===== config.mk =====
export PLATFORM = asap7
export DESIGN_NAME = tbus_arbiter
export DESIGN_NICKNAME = d
export VERILOG_FILES = /design/src/rtl/tbus_pkg.sv /design/src/rtl/tbus_arbiter_rr_pick.sv /design/src/rtl/tbus_arbiter.sv
export SDC_FILE = /design/constraint.sdc
export NUM_CORES = 1
export LEC_CHECK = 0
export BUFFER_PORTS_ARGS = -buffer_cell BUFx2_ASAP7_75t_R
export CORE_ASPECT_RATIO = 0.7
export CORE_MARGIN = 2
export CORE_UTILIZATION = 30
export CORNER = TC
export CTS_CLUSTER_DIAMETER = 20
export CTS_CLUSTER_SIZE = 24
export DETAILED_ROUTE_END_ITERATION = 16
export SLEW_MARGIN = 10
export SYNTH_ARGS = -nofsm -noshare
export SYNTH_HDL_FRONTEND = slang
export SYNTH_SLANG_ARGS = --single-unit
export TNS_END_PERCENT = 10

===== constraint.sdc =====
# times in ps, capacitances in fF
create_clock -name CLK -period 280 [get_ports CLK]
set_clock_uncertainty 20 [all_clocks]
set_input_delay 56 -clock CLK [delete_from_list [all_inputs] [get_ports CLK]]
set_output_delay 56 -clock CLK [all_outputs]
set_load 0.5 [all_outputs]

===== src/rtl/tbus_pkg.sv =====
// Shared types and helpers for the TINV bus arbiter.
package tbus_pkg;

    // Arbiter phases: no owner, one owner driving, forced all-off cycle.
    typedef enum logic [1:0] {
        IDLE  = 2'd0,
        GRANT = 2'd1,
        TURN  = 2'd2
    } tbus_state_t;

    // Largest requester count the picker and OWNER encoding are sized for.
    localparam int TBUS_MAX_REQ = 8;

    // Width of the OWNER index; never narrower than one bit.
    function automatic int owner_w(input int n_req);
        if (n_req > 2) begin
            return $clog2(n_req);
        end else begin
            return 1;
        end
    endfunction

endpackage


===== src/rtl/tbus_arbiter_rr_pick.sv =====
// Combinational round-robin picker: scans requesters starting just after
// the last owner and wrapping, returning the first one found.
module rr_pick #(
    parameter int N_REQ = 4,
    parameter int OW    = 2
) (
    input  logic [N_REQ-1:0] req_i,
    input  logic [OW-1:0]    last_i,
    output logic [N_REQ-1:0] win_o,
    output logic [OW-1:0]    idx_o,
    output logic             any_o
);

    logic [OW-1:0] cand_s;

    // Walk candidates last+1, last+2, ... so the previous owner is checked last.
    always_comb begin
        win_o  = {N_REQ{1'b0}};
        idx_o  = last_i;
        any_o  = 1'b0;
        cand_s = {OW{1'b0}};
        for (int k = 1; k <= N_REQ; k++) begin
            cand_s = OW'((int'(last_i) + k) % N_REQ);
            if (!any_o && req_i[cand_s]) begin
                win_o[cand_s] = 1'b1;
                idx_o         = cand_s;
                any_o         = 1'b1;
            end else begin
            end
        end
    end

endmodule


===== src/rtl/tbus_arbiter.sv =====
// Round-robin owner arbiter for a shared TINV tri-state bus. Drives
// complementary EN/nEN per bank from separate flops, inserts one all-off
// turnaround cycle between owners and preempts long holders.
module tbus_arbiter
    import tbus_pkg::*;
#(
    parameter int N_REQ    = 4,
    parameter int MAX_HOLD = 8,
    localparam int OW      = owner_w(N_REQ)
) (
    input  logic             CLK,
    input  logic             nRST,
    input  logic [N_REQ-1:0] REQ,
    output logic [N_REQ-1:0] GNT,
    output logic [N_REQ-1:0] EN,
    output logic [N_REQ-1:0] nEN,
    output logic             BUSY,
    output logic [OW-1:0]    OWNER
);

    localparam int HCW = $clog2(MAX_HOLD + 1);
    // Count value at which the current GRANT cycle is the MAX_HOLD-th one.
    localparam logic [HCW-1:0] HOLD_LAST = HCW'(MAX_HOLD - 1);
    localparam logic [HCW-1:0] HOLD_SAT  = HCW'(MAX_HOLD);

    tbus_state_t      state_q;
    logic [HCW-1:0]   hold_q;
    logic [OW-1:0]    owner_q;
    logic [N_REQ-1:0] gnt_q;
    logic [N_REQ-1:0] en_q;
    logic [N_REQ-1:0] nen_q;
    logic             busy_q;

    logic [N_REQ-1:0] win_s;
    logic [OW-1:0]    win_idx_s;
    logic             any_s;
    logic             owner_req_s;
    logic             others_s;
    logic             release_d;

    rr_pick #(
        .N_REQ (N_REQ),
        .OW    (OW)
    ) u_pick (
        .req_i  (REQ),
        .last_i (owner_q),
        .win_o  (win_s),
        .idx_o  (win_idx_s),
        .any_o  (any_s)
    );

    // Decide whether the current owner gives up the bus at this edge.
    always_comb begin
        owner_req_s = |(REQ & gnt_q);
        others_s    = |(REQ & ~gnt_q);
        release_d   = 1'b0;
        if (state_q == GRANT) begin
            release_d = !owner_req_s || ((hold_q >= HOLD_LAST) && others_s);
        end else begin
            release_d = 1'b0;
        end
    end

    // Arbiter FSM with all bus-facing outputs held in flops.
    always_ff @(posedge CLK or negedge nRST) begin
        if (!nRST) begin
            state_q <= IDLE;
            hold_q  <= {HCW{1'b0}};
            owner_q <= OW'(N_REQ - 1);
            gnt_q   <= {N_REQ{1'b0}};
            en_q    <= {N_REQ{1'b0}};
            nen_q   <= {N_REQ{1'b1}};
            busy_q  <= 1'b0;
        end else begin
            case (state_q)
                IDLE, TURN: begin
                    if (any_s) begin
                        state_q <= GRANT;
                        hold_q  <= {HCW{1'b0}};
                        owner_q <= win_idx_s;
                        gnt_q   <= win_s;
                        en_q    <= win_s;
                        nen_q   <= ~win_s;
                        busy_q  <= 1'b1;
                    end else begin
                        state_q <= IDLE;
                        gnt_q   <= {N_REQ{1'b0}};
                        en_q    <= {N_REQ{1'b0}};
                        nen_q   <= {N_REQ{1'b1}};
                        busy_q  <= 1'b0;
                    end
                end
                GRANT: begin
                    if (release_d) begin
                        state_q <= TURN;
                        gnt_q   <= {N_REQ{1'b0}};
                        en_q    <= {N_REQ{1'b0}};
                        nen_q   <= {N_REQ{1'b1}};
                        busy_q  <= 1'b0;
                    end else if (hold_q != HOLD_SAT) begin
                        hold_q  <= hold_q + 1'b1;
                    end else begin
                        hold_q  <= hold_q;
                    end
                end
                default: begin
                    state_q <= IDLE;
                    hold_q  <= {HCW{1'b0}};
                    gnt_q   <= {N_REQ{1'b0}};
                    en_q    <= {N_REQ{1'b0}};
                    nen_q   <= {N_REQ{1'b1}};
                    busy_q  <= 1'b0;
                end
            endcase
        end
    end

    assign GNT   = gnt_q;
    assign EN    = en_q;
    assign nEN   = nen_q;
    assign BUSY  = busy_q;
    assign OWNER = owner_q;

endmodule

# After elaboration in Yosys (flattened, before gate mapping)
# Index checks and enable logic that the tools add are counted.
# totals
wordCells	99
in_bits	6
ff_bits	17
latch_bits	0
n_memories	0
ramBits	0
romBits	0
out_inout_bits	15
# op_classes
bitwise_logic	7
reduce_logical	20
muxes	45
multipliers	0
n_addsub	5
n_shift	0
n_eq_ne	7
magnitude_cmp	9
n_div	0
# ops
cell	count
2-to-1 mux 4 bit	11
one-hot mux 4 bit (2 select lines)	3
2-to-1 mux 1 bit	16
less-than comparator 2 x 3 -> 1 bit, second input constant	4
OR 4 bit	3
2-to-1 mux 2 bit	5
bitwise AND 4 bit	2
binary-select mux 1 bit (select 2 bit)	4
demux 1 bit (select 2 bit)	4
>= comparator 2 x 1 -> 1 bit, second input constant	4
logical AND 1 bit	8
inverter 4 bit	2
OR reduction 4 bit	2
!= test 2 bit, second input constant	3
AND reduction 3 bit	2
adder 2 x 1 -> 2 bit, second input constant	2
adder 2 bit, second input constant	2
adder 4 x 1 -> 4 bit, second input constant	1
>= comparator 4 x 3 -> 1 bit, second input constant	1
logical NOT 1 bit	4
!= test 4 bit, second input constant	1
one-hot mux 2 bit (2 select lines)	1
nonzero test 4 bit	1
== test 2 x 1 -> 1 bit, second input constant	1
other kinds (6)	6

# Longest topological paths before layout
# depth
depth_word	16
ltp_mapped	6
mapped_depth_nobuf	5

# By module
# Synthesis repeated with hierarchy kept, for this count alone.
# unflattened
cells_unflattened	118
hier_area_um2	16.184
# by_module_without_submodules
mod	n_inst	area_each_um2	seq_area_each_um2	cells_each
tbus_arbiter	1	12.991	6.065	87
rr_pick	1	3.193	0.000	31

# Least setup slack after synthesis
# OpenSTA, ideal clock, no wires.
# synth_timing
kind	input to register
from	input port REQ[3]
to	register hold_q[2]
required_time_ps	239.5
arrival_ps	212.8
path_stages	6
slack_ps	26.8
cell_sequence	BUFx6f -> AO22x1 -> AO221x1 -> NAND3x1 -> AND2x2 -> AO221x2
# synth_between
elab_chain_len	14
# synth_rtl
item	line	text
start, declared	tbus_arbiter.sv:13	input logic [N_REQ-1:0] REQ,
binary-select mux 1 bit (select 2 bit)	tbus_arbiter_rr_pick.sv:24	if (!any_o && req_i[cand_s]) begin
2-to-1 mux 1 bit (implied by the code)	tbus_arbiter_rr_pick.sv:24	
2-to-1 mux 1 bit	tbus_arbiter_rr_pick.sv:24	
logical NOT 1 bit	tbus_arbiter_rr_pick.sv:24	
logical AND 1 bit	tbus_arbiter_rr_pick.sv:24	
2-to-1 mux 1 bit	tbus_arbiter_rr_pick.sv:24	
logical NOT 1 bit	tbus_arbiter_rr_pick.sv:24	
logical AND 1 bit	tbus_arbiter_rr_pick.sv:24	
2-to-1 mux 1 bit	tbus_arbiter_rr_pick.sv:24	
logical NOT 1 bit	tbus_arbiter_rr_pick.sv:24	
logical AND 1 bit	tbus_arbiter_rr_pick.sv:24	
2-to-1 mux 1 bit	tbus_arbiter_rr_pick.sv:24	
!= test 2 bit (no source line)	-	
AND reduction 3 bit (no source line) (*)	-	
end signal, assigned	tbus_arbiter.sv:68	hold_q <= {HCW{1'b0}};
end signal, assigned	tbus_arbiter.sv:79	hold_q <= {HCW{1'b0}};
end signal, assigned	tbus_arbiter.sv:101	hold_q <= hold_q + 1'b1;
end, declared	tbus_arbiter.sv:27	logic [HCW-1:0] hold_q;
# Every way passes the cells marked *; elsewhere a longest branch is shown, timed or not. The select of a mux whose other input is x is not followed.
# A chain may end at the register's enable or synchronous reset.

==> run metrics <==
Cell Pwr Density between 15000 and 20000 mW/mm2; root buffer cell BUFx2; Synth-to-Final Area Change 23.3%; Hold Fails Final Rpt 0; die height about 10 um; width of the die 12.8 um; HPWL Detailed between 200 and 300 um; syn_area_per_cell roughly 0.13 um2; total congestion overflow 0; number of nets in the layout 173; vias per cell 6.16; Combinational Power Share 60.3%; Sum Neg Setup Slack 0 ps; Req. time, crit path around 290 ps; Setup crit start kind flop; pin count of the biggest net entering global routing 17; final setup margin 15.9 ps; I/O pin count 21; Fillers around 280; WL/cell ~1.6 um; vias after detailed routing ~1300; DRT iter0 DRCs 36; number of CTS-inserted buffers 3; unrepaired setup endpoints after global routing false; Clk pwr share roughly 11%; Lkg Pwr 14.0 nW; DR WL M4 around 32 um; pre-CTS setup slack ~15 ps; Site Rows 22; clk slew on worst S/H paths 28 ps; Post-Syn Area ~16 um2; area of the multi-input gates 8.53 um2; Max Used Layer M5; Slew @ Worst Pin approximately 80 ps; outcome complete, no violations; register area share after synthesis a little under two fifths; VDD IR max approximately 4500 uV; Ys Warns 1; Max Cap Viol 0; share of cells above drive strength 1 33.7%; first-pass GRT wire length about 560 um; critical path type reg2reg; routed length on M3 about 160 um; core area approximately 52 um2; internal power 235 uW; Post-route DRC 0; vias in the first global route between 1000 and 1500; Critical R2R Launch EN[2]$_DFFE_PN0P_; Routed WL around 340 um; Fmax about 3800 MHz; GRT Overall Usage under 10%; CTS tree done; post-cts gate resize count 0; NetSw roughly 160 uW; port bufs 20; Cell variety after synth 37; count of pins over their slew limit 0; DRT M2 WL 134 um; critical path fanouts, max 4; H-tree levels 1; Slew HR between 70% and 80%; clk buf depth 2; Flop pwr share around 28%; first-pass detailed-route iteration total 4; Sw Share about two fifths; register area 6.07 um2; Crit. End Element flop; Post-Syn Instances 127; Worst Reg-to-Reg Cells 5; clock sinks 16; final worst path period need roughly 260 ps; GPL Wtd Cong 0.559; CP arrival around 270 ps; final worst-path cycle share a little over nine tenths; Tightest Hold Check Type in2async; post-route ant nets 0; Die ar. 131 um2; Clk Latency, worst-skew pair about 44 ps; r2r setup slk roughly 16 ps; Finish-stage setup viols 0; # diodes 0; Worst R2R End hold_q[2]$_DFFE_PN0P_; Initial Util between 30% and 40%; FF+latch count, synth 16
[registers in the layout, indices dropped and copies added, names as in the netlist]
register	flops
state_q	1
EN	4
BUSY	1
hold_q	4
OWNER	2
nEN	4
[synthesized netlist by cell type]
master,n,area (um2)
AND3x1,6,0.525
INVx1,19,0.831
OA211x2,2,0.233
OR2x2,2,0.175
XNOR2x1,1,0.175
NAND2x1,9,0.787
OR3x1,8,0.700
AO22x1,4,0.525
OA21x2,6,0.612
OR4x1,1,0.102
OR5x1,1,0.117
AO221x1,1,0.146
AOI22x1,1,0.146
NAND3x1,1,0.160
AND4x1,2,0.204
OA222x2,1,0.175
DFFASRHQNx1,16,6.07
BUFx3,2,0.175
NOR3x1,1,0.160
AND2x2,5,0.437
AO221x2,1,0.160
AO21x1,10,0.875
AO32x1,1,0.117
AOI21x1,3,0.350
NOR2x1,3,0.262
OAI21x1,3,0.350
AO22x2,1,0.146
AND2x4,1,0.146
AND3x2,1,0.102
BUFx2,7,0.510
BUFx6f,1,0.146
OAI22x1,1,0.146
OR2x4,1,0.117
AOI211x1,1,0.175
TIEHIx1,1,0.0437
INVx2,1,0.0583
AOI221x1,1,0.204
[per-layer routing]
layer | GRT usage (%) | up-vias
M7 | 0 | -
M6 | 0 | 0
M5 | 0.908 | 0
M4 | 1.52 | 19
M3 | 6.09 | 78
M2 | 7.42 | 704
M1 | - | 493
[power groups by stage]
stage,Clock (mW),Sequential [mW],Combinational (mW)
6_report,0.0442,0.113,0.238
5_1_grt,0.0475,0.114,0.251
4_1_cts,0.0451,0.113,0.240
3_5_place_dp,0,0.119,0.231
3_3_place_gp,0,0.119,0.230
2_1_floorplan,0,0.113,0.184
[cells in the final DEF (no fill, tap or decap), drive strengths merged]
cell type / count
BUF: 34
INV: 20
DFFASRHQN: 16
TIEHI: 16
AO21: 10
NAND2: 9
OR3: 8
AND3: 7
OA21: 6
AND2: 6
AO22: 5
NOR2: 3
AOI21: 3
OAI21: 3
OR2: 3
AND4: 2
OA211: 2
AO221: 2
NAND3: 1
OR4: 1
OR5: 1
AOI211: 1
XNOR2: 1
AOI22: 1
OA222: 1
AOI221: 1
NOR3: 1
AO32: 1
OAI22: 1
[what timing repair did]
item | 4_1_cts | 5_1_grt
endpoints found under the setup margin | 1 | 0
hold buffers | 1 | 0
hold endpoints to repair | 10 | 0
setup buffers | 1 | 0
[how the worst max path moves through the flow]
stage,startpoint,end,slack (ps),cells past startpoint
after floorplan,REQ[3],hold_q[2]$_DFFE_PN0P_,27,6
after global placement,REQ[2],hold_q[1]$_DFFE_PN0P_,15,7
after detailed placement,OWNER[0]$_DFFE_PN1P_,OWNER[0]$_DFFE_PN1P_,15,5
after CTS,EN[2]$_DFFE_PN0P_,hold_q[2]$_DFFE_PN0P_,16,5
after global routing,OWNER[1]$_DFFE_PN1P_,OWNER[1],9,2
final,EN[2]$_DFFE_PN0P_,hold_q[2]$_DFFE_PN0P_,16,5
[kinds of logic after synthesis]
logic type,share of synthesized area [%]
xor gates and xnor gates,1.07
buffers and inverters,10.5
other,0.267
DFF,37.1
and+or+nand+nor,24.4
AOI/OAI and AO/OA,26.6
[worst max-delay path: stages, from the launching register on]
cell and delay (ps):
DFFASRHQNx1 72, AO22x1 33, AO221x1 37, NAND3x1 27, AND2x2 29, AO221x2 29
[final cells by class]
class	count	share of cell area (%)
inverter	20	4.41
multi-input combinational	80	42.3
tap	44	6.36
sequential	16	30.1
timing repair buffer	30	11.5
tie	16	3.47
clock buffer	4	1.95
[through the flow]
step | instances | hold WS, ps | instance area, um2 | util [%] | total power [mW]
after detailed placement | 204 | 38.8 | 19.6 | 37.8 | 0.350
after floorplan | 142 | 9.33 | 17.0 | - | 0.298
after global routing | 210 | 10.8 | 20.2 | 38.8 | 0.413
after CTS | 210 | 11.5 | 20.2 | 38.8 | 0.398
after global placement | 204 | 38.7 | 19.6 | 37.8 | 0.348
final | 210 | 10.1 | 20.2 | 38.8 | 0.395
(Power assumes the default switching activity.)
